Note: the PDK is modified. The flow below ran on IHP SG13G2 with a modified .lib file, in which the cells' delays, pin capacitances and power were randomly rescaled. The results are therefore not those of the original IHP SG13G2. The other PDK files (.lef, .gds, wire RC) are unchanged.

[src/rtl/cpu_pkg.sv]
// Shared 6502 core definitions: address-source encodings used by both
// control_unit (producer of address_select) and address_unit (consumer).
package cpu_pkg;

   typedef enum logic [2:0] {
      ADDR_SEL_PC         = 3'd0,
      ADDR_SEL_ZERO       = 3'd1,
      ADDR_SEL_ABS        = 3'd2,
      ADDR_SEL_IND_ZERO_0 = 3'd3,
      ADDR_SEL_IND_ZERO_1 = 3'd4,
      ADDR_SEL_IND_ABS_0  = 3'd5,
      ADDR_SEL_IND_ABS_1  = 3'd6,
      ADDR_SEL_RESERVED   = 3'd7
   } addr_sel_e;

   localparam logic [7:0] ZERO_PAGE = 8'h00;

   // Zero-page pointer: high byte forced to page 0, so lo+1 never carries out.
   function automatic logic [15:0] zp_addr(input logic [7:0] lo);
      return {ZERO_PAGE, lo};
   endfunction

endpackage

[src/rtl/address_unit_byte_reg.sv]
// 8-bit register with synchronous active-high reset and load enable;
// holds one of the address unit's operand bytes.
module byte_reg (
   input  logic       i_clk,
   input  logic       i_rst,
   input  logic       i_load,
   input  logic [7:0] i_d,
   output logic [7:0] o_q
);

   logic [7:0] r_q;

   always_ff @(posedge i_clk) begin
      if (i_rst)
         r_q <= '0;
      else if (i_load)
         r_q <= i_d;
   end

   assign o_q = r_q;

endmodule

[src/rtl/address_unit.sv]
// Memory address generator: PC plus direct/indirect pointer bytes, with a
// combinational mux onto the 16-bit address bus selected by address_select.
module address_unit
   import cpu_pkg::*;
#(
   parameter logic [15:0] RESET_PC = 16'h0000
) (
   input  logic        clk,
   input  logic        rst,
   input  logic [7:0]  alu_result,
   input  logic        increment_pc,
   input  logic        pc_load,
   input  logic        dirl_load,
   input  logic        dirh_load,
   input  logic        indirl_load,
   input  logic        indirh_load,
   input  logic [2:0]  address_select,
   output logic [15:0] address,
   output logic [15:0] pc
);

   logic [15:0] r_pc;
   logic [7:0]  w_dirl;
   logic [7:0]  w_dirh;
   logic [7:0]  w_indirl;
   logic [7:0]  w_indirh;
   logic [15:0] w_dir;
   logic [15:0] w_indir;
   logic [7:0]  w_indirl_inc;
   addr_sel_e   w_sel;
   logic [15:0] w_address;

   byte_reg u_dirl (
      .i_clk  (clk),
      .i_rst  (rst),
      .i_load (dirl_load),
      .i_d    (alu_result),
      .o_q    (w_dirl)
   );

   byte_reg u_dirh (
      .i_clk  (clk),
      .i_rst  (rst),
      .i_load (dirh_load),
      .i_d    (alu_result),
      .o_q    (w_dirh)
   );

   byte_reg u_indirl (
      .i_clk  (clk),
      .i_rst  (rst),
      .i_load (indirl_load),
      .i_d    (alu_result),
      .o_q    (w_indirl)
   );

   byte_reg u_indirh (
      .i_clk  (clk),
      .i_rst  (rst),
      .i_load (indirh_load),
      .i_d    (alu_result),
      .o_q    (w_indirh)
   );

   assign w_dir        = {w_dirh, w_dirl};
   assign w_indir      = {w_indirh, w_indirl};
   assign w_indirl_inc = w_indirl + 8'd1;

   // Jump target is the pre-edge {dirh,dirl}; a load in the same cycle is not seen.
   always_ff @(posedge clk) begin
      if (rst)
         r_pc <= RESET_PC;
      else if (pc_load)
         r_pc <= w_dir;
      else if (increment_pc)
         r_pc <= r_pc + 16'd1;
   end

   assign w_sel = addr_sel_e'(address_select);

   always_comb begin
      w_address = r_pc;
      unique case (w_sel)
         ADDR_SEL_PC:         w_address = r_pc;
         ADDR_SEL_ZERO:       w_address = zp_addr(w_dirl);
         ADDR_SEL_ABS:        w_address = w_dir;
         ADDR_SEL_IND_ZERO_0: w_address = zp_addr(w_indirl);
         ADDR_SEL_IND_ZERO_1: w_address = zp_addr(w_indirl_inc);
         ADDR_SEL_IND_ABS_0:  w_address = w_indir;
         ADDR_SEL_IND_ABS_1:  w_address = w_indir + 16'd1;
         ADDR_SEL_RESERVED:   w_address = r_pc;
         default:             w_address = r_pc;
      endcase
   end

   assign address = w_address;
   assign pc      = r_pc;

endmodule
[config.mk]
export PLATFORM = ihp-sg13g2
export DESIGN_NAME = address_unit
export DESIGN_NICKNAME = d
export VERILOG_FILES = /design/src/rtl/cpu_pkg.sv /design/src/rtl/address_unit_byte_reg.sv /design/src/rtl/address_unit.sv
export SDC_FILE = /design/constraint.sdc
export NUM_CORES = 1
export LEC_CHECK = 0
export BUFFER_PORTS_ARGS = -buffer_cell sg13g2_buf_2
export CAP_MARGIN = 20
export CORE_MARGIN = 20
export CORE_UTILIZATION = 37
export DETAILED_ROUTE_END_ITERATION = 7
export GPL_TIMING_DRIVEN = 0
export LIB_FILES = /design/modified/sg13g2_stdcell_typ_1p20V_25C.lib
export MAX_ROUTING_LAYER = Metal4
export PLACE_DENSITY_LB_ADDON = 0.08
export REMOVE_ABC_BUFFERS = 1
export SYNTH_ARGS = -nofsm -noshare
export SYNTH_HDL_FRONTEND = slang
export SYNTH_SLANG_ARGS = --single-unit
[constraint.sdc]
create_clock -name clk -period 1.44 [get_ports clk]
set_input_delay 0.288 -clock clk [delete_from_list [all_inputs] [get_ports clk]]
set_output_delay 0.288 -clock clk [all_outputs]
set_load 0.05 [all_outputs]
[ihp-sg13g2_excerpts/config.mk]
# Excerpt of ihp-sg13g2/config.mk
# A value set with ?= is a default, which the design's own settings replace.
export DONT_USE_CELLS += \
sg13g2_lgcp_1 \
sg13g2_sighold \
sg13g2_slgcp_1 \
sg13g2_dfrbp_2
export IO_PLACER_V ?= Metal2
export IO_PLACER_H ?= Metal3
export MIN_ROUTING_LAYER    ?= Metal2
export MAX_ROUTING_LAYER    ?= Metal5
[ihp-sg13g2_excerpts/tech.lef]
# Excerpt of ihp-sg13g2/lef/sg13g2_tech.lef
LAYER Metal2
  TYPE ROUTING ;
  DIRECTION VERTICAL ;
  PITCH 0.48 ;
  WIDTH 0.20 ;
END Metal2
LAYER Metal3
  TYPE ROUTING ;
  DIRECTION HORIZONTAL ;
  PITCH 0.42 ;
  WIDTH 0.20 ;
END Metal3
LAYER Metal4
  TYPE ROUTING ;
  DIRECTION VERTICAL ;
  PITCH 0.48 ;
  WIDTH 0.20 ;
END Metal4
LAYER Metal5
  TYPE ROUTING ;
  DIRECTION HORIZONTAL ;
  PITCH 0.42 ;
  WIDTH 0.20 ;
END Metal5
# Excerpt of ihp-sg13g2/lef/sg13g2_stdcell.lef
SITE CoreSite
  CLASS CORE ;
  SIZE 0.48 BY 3.78 ;
END CoreSite
[ihp-sg13g2_excerpts/setRC.tcl]
# Excerpt of ihp-sg13g2/setRC.tcl
# Resistance in kohm and capacitance in pF, per um of wire. Final timing uses extracted values instead.
set_layer_rc -layer Metal2 -resistance 2.53519E-03 -capacitance 1.69121E-04
set_layer_rc -layer Metal3 -resistance 1.54329E-03 -capacitance 1.82832E-04
set_layer_rc -layer Metal4 -resistance 6.31424E-04 -capacitance 1.66454E-04
set_layer_rc -layer Metal5 -resistance 6.84051E-04 -capacitance 8.57431E-05
set_wire_rc -signal -resistance 2.07259E-03 -capacitance 1.73072E-04
set_wire_rc -clock -resistance 2.48603E-03 -capacitance 1.44812E-04
[ihp-sg13g2_excerpts/modified/cells.lib]
/* Modified .lib (not the original IHP SG13G2 values) */
/* Excerpt of the modified library that the flow read. It holds, for a selection of cell families,
   the type with the most instances after synthesis of the first run. It also covers part of the
   worst setup path after layout of the first run. Delay tables are given for some arcs of that
   path, cut to the rows and columns near its slews and loads. The other tables are samples, cut to
   their first index points. Everything else is left out. */
/* /design/modified/sg13g2_stdcell_typ_1p20V_25C.lib (modified) */
library (sg13g2_stdcell_typ_1p20V_25C) {
  delay_model : table_lookup;
  capacitive_load_unit (1,pf);
  leakage_power_unit : "1pW";
  time_unit : "1ns";
  voltage_unit : "1V";
  nom_voltage : 1.2;
  power_lut_template (POWER_7x7ds1) {
    variable_1 : input_transition_time;
    variable_2 : total_output_net_capacitance;
  }
  lu_table_template (TIMING_DELAY_7x7ds1) {
    variable_1 : input_net_transition;
    variable_2 : total_output_net_capacitance;
  }
  power_lut_template (passive_POWER_7x1ds1) {
    variable_1 : input_transition_time;
  }
  cell (sg13g2_a21oi_1) {
    area : 9.072;
    cell_leakage_power : 93.8711;
    pin (Y) {
      direction : "output";
      function : "!((A1*A2)+B1)";
      timing () {
        related_pin : "A1";
        timing_sense : negative_unate;
        timing_type : combinational;
        cell_rise (TIMING_DELAY_7x7ds1) {
          index_1 ("0.0186, 0.0966, 0.174");
          index_2 ("0.001, 0.0234, 0.039");
          values ( \
            "0.0572304, 0.218018, 0.327858", \
            "0.0886303, 0.257618, 0.367975", \
            "0.105819, 0.290911, 0.402673" \
          );
        }
      }
      internal_power () {
        related_pin : "B1";
        rise_power (POWER_7x7ds1) {
          index_1 ("0.0186, 0.0966");
          index_2 ("0.001, 0.0234");
          values ( \
            "0.00136696, 0.0016397", \
            "0.00133073, 0.00148801" \
          );
        }
      }
    }
    pin (A1) {
      direction : "input";
      capacitance : 0.00322489;
    }
    pin (A2) {
      direction : "input";
      capacitance : 0.00326295;
    }
    pin (B1) {
      direction : "input";
      capacitance : 0.00307977;
    }
  }
  cell (sg13g2_and3_1) {
    area : 12.7008;
    cell_leakage_power : 177.461;
    pin (X) {
      direction : "output";
      function : "(A*B*C)";
      timing () {
        related_pin : "A";
        timing_sense : positive_unate;
        timing_type : combinational;
        cell_rise (TIMING_DELAY_7x7ds1) {
          index_1 ("0.0186, 0.0966, 0.174");
          index_2 ("0.001, 0.0234, 0.039");
          values ( \
            "0.120467, 0.221781, 0.280691", \
            "0.163078, 0.265076, 0.324372", \
            "0.194098, 0.298153, 0.357478" \
          );
        }
      }
    }
    pin (A) {
      direction : "input";
      capacitance : 0.00251036;
    }
    pin (B) {
      direction : "input";
      capacitance : 0.00248927;
    }
    pin (C) {
      direction : "input";
      capacitance : 0.00249726;
    }
  }
  cell (sg13g2_buf_1) {
    area : 7.2576;
    cell_leakage_power : 95.9758;
    pin (X) {
      direction : "output";
      function : "A";
    }
    pin (A) {
      direction : "input";
      capacitance : 0.00221812;
    }
  }
  cell (sg13g2_buf_2) {
    area : 9.072;
    pin (X) {
      direction : "output";
      function : "A";
      timing () {
        related_pin : "A";
        timing_sense : positive_unate;
        timing_type : combinational;
        cell_fall (TIMING_DELAY_7x7ds1) {
          index_1 ("0.0186, 0.0966, 0.174, 0.3294");
          index_2 ("0.001, 0.0468, 0.078");
          values ( \
            "0.0689839, 0.138502, 0.178208", \
            "0.109981, 0.180968, 0.22077", \
            "0.136936, 0.210075, 0.25005", \
            "0.174962, 0.253478, 0.293388" \
          );
        }
      }
    }
    pin (A) {
      direction : "input";
      capacitance : 0.00256687;
    }
  }
  cell (sg13g2_dfrbpq_1) {
    area : 48.9888;
    cell_leakage_power : 612.619;
    pin (Q) {
      direction : "output";
      function : "IQ";
    }
    pin (CLK) {
      direction : "input";
      capacitance : 0.00224344;
      internal_power () {
        rise_power (passive_POWER_7x1ds1) {
          index_1 ("0.0186, 0.0966, 0.174");
          values ( \
            "0.0122619, 0.0118332, 0.0118625" \
          );
        }
      }
    }
    pin (D) {
      direction : "input";
      capacitance : 0.00114989;
    }
    pin (RESET_B) {
      direction : "input";
      capacitance : 0.00412019;
    }
    ff (IQ,IQN) {
      clear : "RESET_B'";
      clocked_on : "CLK";
      next_state : "D";
    }
  }
  cell (sg13g2_dfrbpq_2) {
    area : 50.8032;
    pin (Q) {
      direction : "output";
      function : "IQ";
      timing () {
        related_pin : "CLK";
        timing_sense : non_unate;
        timing_type : rising_edge;
        cell_rise (TIMING_DELAY_7x7ds1) {
          index_1 ("0.0186, 0.0966, 0.174");
          index_2 ("0.001, 0.0468");
          values ( \
            "0.179203, 0.255992", \
            "0.21938, 0.29616", \
            "0.246865, 0.323628" \
          );
        }
      }
    }
    pin (CLK) {
      direction : "input";
      capacitance : 0.00225104;
    }
    pin (D) {
      direction : "input";
      capacitance : 0.00115286;
    }
    pin (RESET_B) {
      direction : "input";
      capacitance : 0.00415588;
    }
    ff (IQ,IQN) {
      clear : "RESET_B'";
      clocked_on : "CLK";
      next_state : "D";
    }
  }
  cell (sg13g2_inv_1) {
    area : 5.4432;
    cell_leakage_power : 62.3732;
    pin (Y) {
      direction : "output";
      function : "!(A)";
      timing () {
        related_pin : "A";
        timing_sense : negative_unate;
        timing_type : combinational;
        cell_rise (TIMING_DELAY_7x7ds1) {
          index_1 ("0.0186, 0.0966, 0.174");
          index_2 ("0.001, 0.0234, 0.039");
          values ( \
            "0.0320809, 0.132439, 0.199894", \
            "0.0621401, 0.198711, 0.268854", \
            "0.0771565, 0.251207, 0.32953" \
          );
        }
      }
    }
    pin (A) {
      direction : "input";
      capacitance : 0.00232263;
    }
  }
  cell (sg13g2_mux2_1) {
    area : 18.144;
    cell_leakage_power : 211.852;
    pin (X) {
      direction : "output";
      function : "(!S*A0)+(S*A1)";
      timing () {
        related_pin : "A0";
        timing_sense : positive_unate;
        timing_type : combinational;
        cell_rise (TIMING_DELAY_7x7ds1) {
          index_1 ("0.0186, 0.0966, 0.174");
          index_2 ("0.001, 0.0234");
          values ( \
            "0.107312, 0.203237", \
            "0.155551, 0.251927", \
            "0.188377, 0.285966" \
          );
        }
      }
    }
    pin (A0) {
      direction : "input";
      capacitance : 0.0030308;
    }
    pin (A1) {
      direction : "input";
      capacitance : 0.00314422;
    }
    pin (S) {
      direction : "input";
      capacitance : 0.00550484;
    }
  }
  cell (sg13g2_nand2_1) {
    area : 7.2576;
    cell_leakage_power : 51.1847;
    pin (Y) {
      direction : "output";
      function : "!(A*B)";
      internal_power () {
        related_pin : "B";
        rise_power (POWER_7x7ds1) {
          index_1 ("0.0186, 0.0966, 0.174");
          index_2 ("0.001, 0.0234");
          values ( \
            "0.00163043, 0.00175375", \
            "0.00150292, 0.00163996", \
            "0.00160016, 0.00158842" \
          );
        }
      }
    }
    pin (A) {
      direction : "input";
      capacitance : 0.00222217;
    }
    pin (B) {
      direction : "input";
      capacitance : 0.00229315;
    }
  }
  cell (sg13g2_nand4_1) {
    area : 10.8864;
    pin (Y) {
      direction : "output";
      function : "!(A*B*C*D)";
      timing () {
        related_pin : "A";
        timing_sense : negative_unate;
        timing_type : combinational;
        cell_fall (TIMING_DELAY_7x7ds1) {
          index_1 ("0.0186, 0.0966");
          index_2 ("0.001, 0.0234, 0.039");
          values ( \
            "0.0714277, 0.295262, 0.448394", \
            "0.104105, 0.336876, 0.490581" \
          );
        }
      }
    }
    pin (A) {
      direction : "input";
      capacitance : 0.00221069;
    }
    pin (B) {
      direction : "input";
      capacitance : 0.00231796;
    }
    pin (C) {
      direction : "input";
      capacitance : 0.00233238;
    }
    pin (D) {
      direction : "input";
      capacitance : 0.00230949;
    }
  }
  cell (sg13g2_nor2_1) {
    area : 7.2576;
    cell_leakage_power : 89.5574;
    pin (Y) {
      direction : "output";
      function : "!(A+B)";
    }
    pin (A) {
      direction : "input";
      capacitance : 0.00261498;
    }
    pin (B) {
      direction : "input";
      capacitance : 0.00251039;
    }
  }
  cell (sg13g2_nor3_2) {
    area : 16.3296;
    pin (Y) {
      direction : "output";
      function : "!(A+B+C)";
      timing () {
        related_pin : "C";
        timing_sense : negative_unate;
        timing_type : combinational;
        cell_rise (TIMING_DELAY_7x7ds1) {
          index_1 ("0.0186, 0.0966");
          index_2 ("0.001, 0.0468");
          values ( \
            "0.0467609, 0.256061", \
            "0.0702227, 0.285667" \
          );
        }
      }
    }
    pin (A) {
      direction : "input";
      capacitance : 0.00495333;
    }
    pin (B) {
      direction : "input";
      capacitance : 0.00494655;
    }
    pin (C) {
      direction : "input";
      capacitance : 0.00479179;
    }
  }
  cell (sg13g2_o21ai_1) {
    area : 9.072;
    cell_leakage_power : 86.1152;
    pin (Y) {
      direction : "output";
      function : "!((A1+A2)*B1)";
      timing () {
        related_pin : "A2";
        timing_sense : negative_unate;
        timing_type : combinational;
        cell_rise (TIMING_DELAY_7x7ds1) {
          index_1 ("0.0186, 0.0966, 0.174");
          index_2 ("0.001, 0.0234");
          values ( \
            "0.0900651, 0.333201", \
            "0.135362, 0.388068", \
            "0.167155, 0.441664" \
          );
        }
      }
    }
    pin (A1) {
      direction : "input";
      capacitance : 0.00262981;
    }
    pin (A2) {
      direction : "input";
      capacitance : 0.00260567;
    }
    pin (B1) {
      direction : "input";
      capacitance : 0.00250351;
    }
  }
  cell (sg13g2_or2_1) {
    area : 9.072;
    cell_leakage_power : 82.7244;
    pin (X) {
      direction : "output";
      function : "(A+B)";
      timing () {
        related_pin : "A";
        timing_sense : positive_unate;
        timing_type : combinational;
        cell_rise (TIMING_DELAY_7x7ds1) {
          index_1 ("0.0186, 0.0966, 0.174");
          index_2 ("0.001, 0.0234");
          values ( \
            "0.0822954, 0.178618", \
            "0.136554, 0.233641", \
            "0.171546, 0.269901" \
          );
        }
      }
    }
    pin (A) {
      direction : "input";
      capacitance : 0.00278969;
    }
    pin (B) {
      direction : "input";
      capacitance : 0.00259575;
    }
  }
  cell (sg13g2_tiehi) {
    area : 7.2576;
    cell_leakage_power : 49.3562;
    pin (L_HI) {
      direction : "output";
      function : "1";
    }
  }
  cell (sg13g2_xnor2_1) {
    area : 14.5152;
    cell_leakage_power : 136.337;
    pin (Y) {
      direction : "output";
      function : "!(A^B)";
      timing () {
        related_pin : "A";
        timing_sense : non_unate;
        timing_type : combinational;
        cell_fall (TIMING_DELAY_7x7ds1) {
          index_1 ("0.0186, 0.0966");
          index_2 ("0.001, 0.0234");
          values ( \
            "0.0620091, 0.183942", \
            "0.0987603, 0.231082" \
          );
        }
      }
    }
    pin (A) {
      direction : "input";
      capacitance : 0.00545314;
    }
    pin (B) {
      direction : "input";
      capacitance : 0.00493566;
    }
  }
}
(results with the modified .lib)
# Use of the excerpt's cells after synthesis of the first run
[synth_cells_by_type]
columns = ["cell_type", "count", "area_um2"]
rows = [
  ["nand2_1", 62, 450.0],
  ["dfrbpq_1", 48, 2351.5],
  ["a21oi_1", 47, 426.4],
  ["o21ai_1", 22, 199.6],
  ["buf_1", 19, 137.9],
  ["xnor2_1", 17, 246.8],
  ["nor2_1", 17, 123.4],
  ["inv_1", 15, 81.6],
  ["nand4_1", 11, 119.8],
  ["buf_2", 9, 81.6],
  ["mux2_1", 8, 145.2],
  ["and3_1", 6, 76.2],
  ["or2_1", 3, 27.2],
  ["tiehi", 1, 7.3],
  ["other types (21)", 143, 1703.7],
  ["all cells", 428, 6178.0],
]

# Slew, load and delay along the final worst setup path of the first run
# With extracted wires. A load is pins plus wire; the timer also models wire resistance, so a delay can differ from the table's value at that load.
[layout_launch]
kind = "reg-to-output"
launch_clock_arrival_ns = 0.2634
[layout_arcs]
columns = ["cell_type", "arc", "edges", "wire_delay_in_ns", "input_slew_ns", "load_cap_pF", "cell_delay_ns", "t_out_ns"]
rows = [
  ["dfrbpq_2", "CLK to Q", "rise to rise", 0.0000, 0.0573, 0.0142, 0.2212, 0.4847],
  ["buf_8", "A to X", "rise to rise", 0.0002, 0.0451, 0.0071, 0.0804, 0.5652],
  ["nand4_1", "A to Y", "rise to fall", 0.0001, 0.0209, 0.0032, 0.0947, 0.6599],
  ["buf_2", "A to X", "fall to fall", 0.0000, 0.0984, 0.0126, 0.1285, 0.7885],
  ["buf_2", "A to X", "fall to fall", 0.0003, 0.0381, 0.0096, 0.0924, 0.8812],
  ["buf_8", "A to X", "fall to fall", 0.0001, 0.0315, 0.0366, 0.0921, 0.9734],
  ["buf_1", "A to X", "fall to fall", 0.0004, 0.0324, 0.0062, 0.0805, 1.0543],
  ["nor3_2", "C to Y", "fall to rise", 0.0001, 0.0324, 0.0062, 0.0750, 1.1293],
  ["xnor2_1", "A to Y", "rise to fall", 0.0000, 0.0839, 0.0032, 0.1057, 1.2350],
  ["o21ai_1", "A2 to Y", "fall to rise", 0.0000, 0.0568, 0.0110, 0.2231, 1.4582],
  ["buf_4", "A to X", "rise to rise", 0.0002, 0.2266, 0.0534, 0.2286, 1.6870],
]
[layout_path_end]
t_arrival_ns = 1.6878
t_required_ns = 1.1520
path_slack_ns = -0.5358

(results with the modified .lib)
==> flow_summary.json, run 1 <==
{
  "synth.yosys.seq_area_share_pct": 38.1,
  "grtUsagemetal3_pct": 11.1,
  "nWellTaps": 0,
  "worst-path-buf-inv": 6,
  "crit_fanout": 6,
  "ys_top_cells_by_area": "dfrbpq_1, nand2_1, a21oi_1, nand2b_1, xnor2_1",
  "syn2layout_area_growth_pct": 23.6,
  "wl_per_cell_um": 26.1,
  "grt_use_metal2_pct": 17.4,
  "setup_ws_ns": -0.536,
  "fin_crit_sh_pct": 137,
  "grt_max_degree": 9,
  "overflow": 0,
  "drc": 0,
  "place_hpwl_um": 11200,
  "routed_wl_um": 14600,
  "grt_usage_pct": 9.64,
  "grt_pass1_wl_um": 22000,
  "cp_slowest_cell": "buf_4",
  "cts.sinks": 48,
  "n_antenna_cell": 0,
  "dp.cells": 515,
  "relSlewSlack_pct": 85.9,
  "ant_nets": 0,
  "finalNonFillerCells": 559,
  "die_w_um": 169,
  "endpoint_kind": "output pin",
  "synth_compound_area_share_pct": 15.1,
  "cts_buffers": 9,
  "synth-warning-count": 1,
  "htree_levels": 3,
  "rows": 33,
  "cts.reportedPaths.clkPinSlew_ns": 0.06,
  "p_leak_nw": 483,
  "start_util_pct": 38.5,
  "period_minus_slack_ns": 1.98,
  "synthCells": 428,
  "p_total_mw": 3.06,
  "critPathKind": "flop to output pin",
  "crit_required_ns": 1.15,
  "synth_comb_area_leader": "simple AND/OR/NAND/NOR gates",
  "fin_util_pct": 47.6,
  "gp_congestion": 0.592,
  "r2r_slack_ns": 0.06,
  "hold_violations": 0,
  "syn_area_per_cell_um2": 14.4,
  "yosys.area.top_type": "dfrbpq_1",
  "arrival_ns": 1.69,
  "path_cells": "buf_8 > nand4_1 > buf_2 > buf_2 > buf_8 > buf_1 > nor3_2 > xnor2_1 > o21ai_1 > buf_4",
  "holdCritPathClass": "input pin to flop",
  "power.density_nw_per_um2": 400,
  "port-buffer-count": 50,
  "startpoint_type": "flop",
  "finalMaxSlewViolations": 0,
  "synth_top_area_share_pct": 38.1,
  "ir_drop_mv": 9.67,
  "metal4_usage_pct": 0,
  "fmax_mhz": 506,
  "vias_per_cell": 5.89,
  "setup_violations": 16,
  "clk_latency_ns": 0.26,
  "first_pass_iters": 4,
  "netlist_area_um2": 6180,
  "first_iter_violations": 177,
  "die-height_um": 169,
  "cts_tree": "done",
  "via_count": 3294,
  "synth_mux_area_share_pct": 2.67,
  "synth.distinct_cells": 35,
  "rsz0062_at_grt": "true",
  "clockRootBuffer": "buf_4",
  "core_area_um2": 16000,
  "critPathMaxStageDelay_ns": 0.23,
  "crit_family": "buffers and inverters",
  "antenna_found_initial": 0,
  "ios": 51,
  "ys_ff_latch": 48,
  "drive_gt1_share_pct": 20.9,
  "final_net_count": 580,
  "cts_buffer_depth": 2,
  "maxCapViolations": 0,
  "grt_pass1_vias": 3214,
  "dieArea_um2": 28600,
  "violations": "negative setup slack",
  "synthXorXnorAreaFrac_pct": 5.40,
  "synthSimpleGateAreaFrac_pct": 29.0,
  "finClkSkew_ns": 0.00905,
  "status": "finished with violations",
  "drv_fanout": 0,
  "grt_busiest_layer": "Metal2",
  "worstMarginPinSlew_ns": 0.354
}
## layout make-up
class | instances | area, um^2
fill | 1003 | 8410
multi-input combinational | 320 | 3310
sequential | 48 | 2380
timing repair buffer | 117 | 1350
tie | 48 | 348
clock buffer | 9 | 131
inverter | 17 | 122
## final timing paths
check	start	to	cells past startpoint
hold reg to reg	u_dirl.o_q[2]$_SDFFE_PP0P_	pc[2]$_SDFFE_PP0P_	2
setup / recovery	u_indirl.o_q[0]$_SDFFE_PP0P_	address[8]	10
setup reg to reg	pc[9]$_SDFFE_PP0P_	pc[15]$_SDFFE_PP0P_	5
hold / removal	dirh_load	u_dirh.o_q[0]$_SDFFE_PP0P_	3
## worst min-delay path, cell delays in order
cell and delay, ns:
buf_2 0.07, nand2_1 0.05, a21oi_1 0.06
## repair_timing
item                                    CTS  global route
endpoints found under the setup margin   20            24
gates cloned                              0             0
pin swaps                                27            20
resized for setup                        74            20
hold buffers                              0             0
setup buffers                            26            13
## per-layer routing
| metal | part of all wire, % | routed length, um | up-vias |
|---|---|---|---|
| Metal1 | - | - | 1723 |
| Metal5 | 0 | 0 | - |
| Metal4 | 2.5 | 364 | 0 |
| Metal2 | 53 | 7690 | 1513 |
| Metal3 | 45 | 6550 | 58 |
## cell usage after synthesis (all sizes together)
cell type	count
nand2	62
dfrbpq	48
a21oi	47
buf	42
nand2b	41
o21ai	22
nor2	19
nand3	18
inv	17
xnor2	17
a221oi	15
nor4	15
nand4	11
mux2	9
nor3	7
a21o	6
and3	6
xor2	6
and4	4
nor2b	4
or2	4
and2	3
or3	2
a22oi	1
nand3b	1
tiehi	1
## cell usage in the layout (no fill, tap or decap), types with 5 or more instances in the layout
master    synthesis  final
nand2_1          62     60
tiehi             1     48
a21oi_1          47     46
buf_1            19     46
nand2b_1         41     41
buf_2             9     39
dfrbpq_1         48     35
buf_4             6     24
o21ai_1          22     22
nand3_1          18     18
xnor2_1          17     17
nor2_1           17     15
a221oi_1         15     15
buf_8             8     15
inv_1            15     13
dfrbpq_2          0     13
nand4_1          11     11
nor4_2            4      9
mux2_1            8      8
xor2_1            6      6
and3_1            6      6
a21o_1            6      6
nor4_1           11      6
nor3_1            7      5
## report_power, final
part | switching, mW | internal (mW) | total [mW]
combinational | 0.275 | 0.174 | 0.449
sequential | 0.0552 | 2.09 | 2.14
clock | 0.276 | 0.188 | 0.465
## logic make-up after synthesis
logic type      count (synthesis)
simple gates                  197
compound gates                 91
buf+inv                        59
flops                          48
xor+xnor                       23
mux                             9
other cells                     1
## stage by stage
stage          instance area (um^2)  hold WS [ns]  setup TNS (ns)  worst slack, ns
2_1_floorplan                  6020         0.303           -4.58           -0.537
3_3_place_gp                   6480         0.331           -9.92           -0.602
3_5_place_dp                   6710         0.348          -11.42           -0.835
4_1_cts                        7480         0.233           -7.01           -0.554
5_1_grt                        7640         0.222           -9.31           -0.693
6_report                       7640         0.252           -6.92           -0.536
## flip-flops by register name, summed over array words and instances, names as in the netlist
name,count
u_dirl.o_q,8
u_dirh.o_q,8
u_indirh.o_q,8
pc,16
u_indirl.o_q,8
No activity file was read; power rests on OpenSTA's default activity.
==> run 2: changes to the inputs <==
--- a/config.mk
+++ b/config.mk
@@ -5,6 +5,7 @@
 export SDC_FILE = /design/constraint.sdc
 export NUM_CORES = 1
 export LEC_CHECK = 0
+export ABC_AREA = 1
 export BUFFER_PORTS_ARGS = -buffer_cell sg13g2_buf_2
 export CAP_MARGIN = 20
 export CORE_MARGIN = 20
(results with the modified .lib)
==> flow_summary.json, run 2 <==
{
  "finalNonFillerCells": 559,
  "syn_area_per_cell_um2": 13.3,
  "holdCritPathClass": "input pin to flop",
  "ir_drop_mv": 5.95,
  "critPathKind": "flop to output pin",
  "nWellTaps": 0,
  "synth.yosys.seq_area_share_pct": 45.0,
  "clk_latency_ns": 0.26,
  "crit_required_ns": 1.15,
  "worst-path-buf-inv": 2,
  "die-height_um": 159,
  "grt_max_degree": 9,
  "grt_usage_pct": 9.89,
  "ant_nets": 0,
  "setup_ws_ns": -0.707,
  "ff2ff_path_depth": 11,
  "p_leak_nw": 374,
  "arrival_ns": 1.86,
  "metal4_length_um": 574,
  "status": "finished with violations",
  "port-buffer-count": 50,
  "first_pass_iters": 4,
  "grt_pass1_wl_um": 20200,
  "syn2layout_area_growth_pct": 34.2,
  "ios": 51,
  "cp_slowest_cell": "dfrbpq_2",
  "gp_congestion": 0.614,
  "ys_top_cells_by_area": "dfrbpq_1, nor2_1, nor3_1, nand2_1, inv_1",
  "fillerInstances": 826,
  "drive_gt1_share_pct": 23.3,
  "clockRootBuffer": "buf_4",
  "critPathLaunch": "u_indirl.o_q[1]$_SDFFE_PP0P_",
  "crit_fanout": 2,
  "period_minus_slack_ns": 2.15,
  "cts_tree": "done",
  "fmax_mhz": 466,
  "final_net_count": 580,
  "startpoint_type": "flop",
  "dieArea_um2": 25200,
  "ys.flop_type": "dfrbpq_1",
  "drv_fanout": 0,
  "synth_top_area_share_pct": 45.0,
  "critPathMaxStageDelay_ns": 0.21,
  "first_iter_violations": 134,
  "crit_family": "simple AND/OR/NAND/NOR gates",
  "setup_tns_ns": -7.66,
  "dp.cells": 499,
  "antenna_found_initial": 0,
  "setup_violations": 21,
  "dp_slack_ns": -0.728,
  "cts.reportedPaths.clkPinSlew_ns": 0.05,
  "largest_register_ffs": 16,
  "finClkSkew_ns": 0.00513,
  "die_w_um": 159,
  "synth-warning-count": 1,
  "synth.distinct_cells": 24,
  "maxCapViolations": 0,
  "fin_crit_sh_pct": 149,
  "routed_wl_um": 13100,
  "cts_buffer_depth": 2,
  "netlist_area_um2": 5220,
  "crit_top_cell": "nand2_2",
  "hold_violations": 0,
  "wl_per_cell_um": 23.4,
  "power.density_nw_per_um2": 436,
  "ys_ff_latch": 48,
  "fin_hold_ws_ns": 0.218,
  "wirelength_metal2_um": 6660,
  "cts.sinks": 48,
  "worstMarginPinSlew_ns": 0.222,
  "final_cell_area_um2": 7010,
  "hp-start": "indirl_load",
  "min_to": "u_indirl.o_q[6]$_SDFFE_PP0P_",
  "synthCells": 394,
  "metal3_length_um": 5850,
  "hold_path_depth": 3,
  "r2r-end": "pc[15]$_SDFFE_PP0P_",
  "overflow": 0,
  "path_cells": "nand2_2 > nor2_2 > nand4_1 > nor2_2 > nand4_1 > nor3_2 > nand3_1 > buf_1 > nand2b_2 > nand2_2 > nand2_2 > nand2_2 > buf_8",
  "top_layer": "Metal4",
  "regToRegStartpoint": "pc[2]$_SDFFE_PP0P_",
  "cts_buffers": 9,
  "r2r_slack_ns": -0.17,
  "violations": "negative setup slack",
  "htree_levels": 3,
  "vias_per_cell": 5.41,
  "endpoint_kind": "output pin",
  "rsz0062_at_grt": "true",
  "n_antenna_cell": 0,
  "start_util_pct": 38.9,
  "final_cell_mix": "nor2_1, buf_1, tiehi",
  "holdBufCountCts": 0,
  "yosysMostFrequentCell": "nor2_1",
  "via_count": 3025,
  "dpl_cell_area_um2": 6080,
  "rows": 30,
  "grt_pass1_vias": 3042,
  "yosys.area.top_type": "dfrbpq_1",
  "drc": 0,
  "relSlewSlack_pct": 91.2,
  "finalMaxSlewViolations": 0,
  "core_area_um2": 13400,
  "synth_common_cells": "nor2_1, dfrbpq_1, nand2_1, nor3_1, inv_1",
  "place_hpwl_um": 9700,
  "mostFrequentLayoutCell": "nor2_1"
}
## run 2: cell count changes after synthesis, sizes merged, moves of 7 or more
cell    before  now
nor3         7   49
nor4        15    0
nand2b      41    6
nand2       62   51
inv         17   39
nor2        19  105
mux2         9    0
o21ai       22   10
xnor2       17    2
a21oi       47   14
buf         42   13
a221oi      15    8
## run 2: cell type report
type	count	area (um^2)	share of cell area (%)
Inverter	39	258	3.67
Clock buffer	9	131	1.86
Sequential cell	48	2360	33.7
Timing Repair Buffer	122	1230	17.5
Tie cell	48	348	4.97
Multi-Input combinational cell	293	2690	38.3
## run 2: kinds of logic (layout without fill, tap and decap cells)
| logic type | count (synthesis) | after routing | synth area share [%] |
|---|---|---|---|
| and+or+nand+nor | 248 | 248 | 39.5 |
| DFF | 48 | 48 | 45.0 |
| other | 1 | 48 | 0.139 |
| AOI/OAI and AO/OA | 41 | 41 | 8.33 |
| buffers and inverters | 52 | 170 | 5.94 |
| xor gates and xnor gates | 4 | 4 | 1.11 |
## run 2: power by group
| part | switching (mW) | internal, mW |
|---|---|---|
| clock | 0.270 | 0.188 |
| combinational | 0.293 | 0.162 |
| sequential | 0.0454 | 2.10 |
| total | 0.609 | 2.45 |
## run 2: layer usage
metal / track usage [%] / vias to the layer above
Metal5: - / -
Metal2: 17.5 / 1313
Metal3: 11.2 / 82
Metal4: 0.518 / 0
Metal1: - / 1630
## run 2: worst register-to-register path: stages (launching register included)
cell	delay (ns)
dfrbpq_2	0.21
inv_1	0.06
nor3_2	0.11
nand3_1	0.15
nor3_2	0.11
nand3_1	0.21
nor3_2	0.13
nand3_1	0.20
nor3_1	0.15
nor3_2	0.07
nor2b_1	0.08
nor2b_2	0.04
## run 2: repair_timing
action / CTS / global route
cloned: 0 / 0
setup buffers: 52 / 14
resized for setup: 68 / 26
endpoints found under the setup margin: 23 / 26
pin swaps: 28 / 30
## run 2: through the flow
step	power [mW]	util, %
after detailed placement	2.55	45.2
after global placement	2.53	44.1
final	3.06	52.2
after global routing	3.18	52.2
after CTS	3.06	51.3
after floorplan	2.40	-
## run 2: worst max path at each step
stage / endpoint / slack [ns] / depth (start not counted)
detailed placement: address[1] / -0.73 / 10
floorplan: address[1] / -0.59 / 8
global route: address[15] / -0.92 / 13
CTS: address[15] / -0.73 / 13
finish: address[15] / -0.71 / 13
global placement: address[6] / -0.93 / 7
==> run 3: changes to the inputs <==
--- a/config.mk
+++ b/config.mk
@@ -5,7 +5,6 @@
 export SDC_FILE = /design/constraint.sdc
 export NUM_CORES = 1
 export LEC_CHECK = 0
-export ABC_AREA = 1
 export BUFFER_PORTS_ARGS = -buffer_cell sg13g2_buf_2
 export CAP_MARGIN = 20
 export CORE_MARGIN = 20
==> constraint.sdc (replaced) <==
create_clock -name clk -period 2.2 [get_ports clk]
set_input_delay 0.44 -clock clk [delete_from_list [all_inputs] [get_ports clk]]
set_output_delay 0.44 -clock clk [all_outputs]
set_load 0.05 [all_outputs]
(results with the modified .lib)
==> flow_summary.json, run 3 (synthesized netlist as in run 1, its figures left out) <==
{
  "clk_latency_ns": 0.27,
  "ant_nets": 0,
  "setup_tns_ns": 0,
  "power_switching_share_pct": 20.0,
  "final_net_count": 555,
  "finalMaxSlewViolations": 0,
  "endpoint_kind": "output pin",
  "gp_congestion": 0.592,
  "dp.cells": 515,
  "core_area_um2": 16000,
  "place_hpwl_um": 11200,
  "drc": 0,
  "crit_fanout": 2,
  "cts_tree": "done",
  "cts.sinks": 48,
  "antenna_found_initial": 0,
  "hold_violations": 0,
  "finClkSkew_ns": 0.0102,
  "grt_usage_pct": 9.37,
  "drv_fanout": 0,
  "clockRootBuffer": "buf_4",
  "first_pass_iters": 4,
  "start_util_pct": 38.5,
  "metal3_length_um": 6360,
  "ir_drop_mv": 6.26,
  "grt_max_degree": 9,
  "maxCapViolations": 0,
  "dieArea_um2": 28600,
  "regToRegStartpoint": "pc[7]$_SDFFE_PP0P_",
  "p_int_mw": 1.58,
  "fmax_mhz": 459,
  "vias_per_cell": 6.04,
  "grt_pass1_wl_um": 21400,
  "setup_violations": 0,
  "n_antenna_cell": 0,
  "ios": 51,
  "final_cell_mix": "nand2_1, tiehi, a21oi_1",
  "min_to": "pc[2]$_SDFFE_PP0P_",
  "fin_crit_sh_pct": 99.0,
  "cts_buffer_depth": 2,
  "power.share.combinational_pct": 13.7,
  "hp-start": "u_dirl.o_q[2]$_SDFFE_PP0P_",
  "final_cell_area_um2": 7240,
  "critPathKind": "flop to output pin",
  "nWellTaps": 0,
  "hold_path_depth": 2,
  "routed_wl_um": 14200,
  "rows": 33,
  "holdCritPathClass": "flop to flop",
  "worstMarginPinSlew_ns": 0.423,
  "arrival_ns": 1.74,
  "htree_levels": 3,
  "p_leak_nw": 495,
  "first_iter_violations": 210,
  "overflow": 0,
  "cts.reportedPaths.clkPinSlew_ns": 0.06,
  "crit_required_ns": 1.76,
  "status": "complete, no violations",
  "p_clk_share_pct": 15.6,
  "r2r-end": "pc[15]$_SDFFE_PP0P_",
  "via_count": 3227,
  "dpl_cell_area_um2": 6710,
  "rsz0062_at_grt": "true",
  "relSlewSlack_pct": 83.1,
  "r2r_slack_ns": 0.58,
  "seqPwrFrac_pct": 70.7,
  "fillerInstances": 1032,
  "finalNonFillerCells": 534,
  "ff2ff_path_depth": 4,
  "port-buffer-count": 50,
  "period_minus_slack_ns": 2.18,
  "startpoint_type": "flop",
  "syn2layout_area_growth_pct": 17.2,
  "wl_per_cell_um": 26.6,
  "switching_power_uw": 395,
  "power.density_nw_per_um2": 273,
  "metal4_length_um": 501,
  "wirelength_metal2_um": 7330,
  "drive_gt1_share_pct": 18.2,
  "die_w_um": 169,
  "holdBufCountCts": 0,
  "largest_register_ffs": 16,
  "mostFrequentLayoutCell": "nand2_1",
  "cts_buffers": 9,
  "die-height_um": 169,
  "grt_pass1_vias": 3125
}
[run 3: changes by cell type in the layout (fill, tap and decap cells not counted), sizes merged, moves of 22 or more]
| cell | previous run | this run |
|---|---|---|
| nor2 | 105 | 19 |
| nor3 | 49 | 7 |
| nand2b | 6 | 41 |
| a21oi | 14 | 47 |
| buf | 131 | 101 |
| inv | 39 | 17 |
[run 3: what timing repair did]
item | CTS | global route
setup buffers | 6 | 6
pin swaps | 5 | 18
gates resized for setup | 21 | 32
setup endpoints to repair | 14 | 11
[run 3: layout make-up]
cell class	count	area, um^2	area share [%]
clock buffer	9	131	1.80
tie	48	348	4.81
multi-input combinational	320	3280	45.3
inverter	17	123	1.70
timing repair buffer	92	992	13.7
sequential	48	2360	32.7
[run 3: how the worst max path moves through the flow]
stage	start	endpoint	slack, ns	cells past startpoint
6_report	u_indirl.o_q[0]$_SDFFE_PP0P_	address[15]	0.02	7
5_1_grt	u_indirl.o_q[0]$_SDFFE_PP0P_	address[7]	-0.11	7
3_3_place_gp	address_select[1]	address[8]	-0.08	6
3_5_place_dp	address_select[2]	address[15]	-0.38	9
2_1_floorplan	u_indirl.o_q[1]$_SDFFE_PP0P_	address[15]	0.07	4
4_1_cts	u_indirl.o_q[3]$_SDFFE_PP0P_	address[15]	0.0008	6
[run 3: power groups by stage]
| stage | Clock (mW) | Combinational, mW | Sequential [mW] |
|---|---|---|---|
| floorplan | 0 | 0.129 | 1.42 |
| global placement | 0 | 0.229 | 1.42 |
| detailed placement | 0 | 0.247 | 1.42 |
| CTS | 0.327 | 0.257 | 1.40 |
| global route | 0.357 | 0.297 | 1.40 |
| finish | 0.308 | 0.271 | 1.40 |
[run 3: critical path, cell delays in order (launching register included)]
cell and delay, ns:
dfrbpq_2 0.22, buf_8 0.08, nand4_1 0.10, buf_2 0.13
nor4_2 0.18, mux2_1 0.28, o21ai_1 0.24, buf_4 0.24
[run 3: metrics by stage]
step	setup WS [ns]	utilization (%)	power [mW]	hold slack (ns)
after floorplan	0.0706	-	1.55	0.303
after global placement	-0.0759	40.4	1.65	0.331
after detailed placement	-0.379	41.8	1.66	0.348
after CTS	0.000757	43.5	1.98	0.364
after global routing	-0.112	45.1	2.06	0.375
final	0.0220	45.1	1.98	0.359
[run 3: layer usage]
layer | up-vias | global-route usage, % | share of wire, %
Metal5 | - | - | 0
Metal2 | 1471 | 16.6 | 52
Metal4 | 0 | 0 | 3.5
Metal1 | 1673 | - | -
Metal3 | 83 | 11.0 | 45
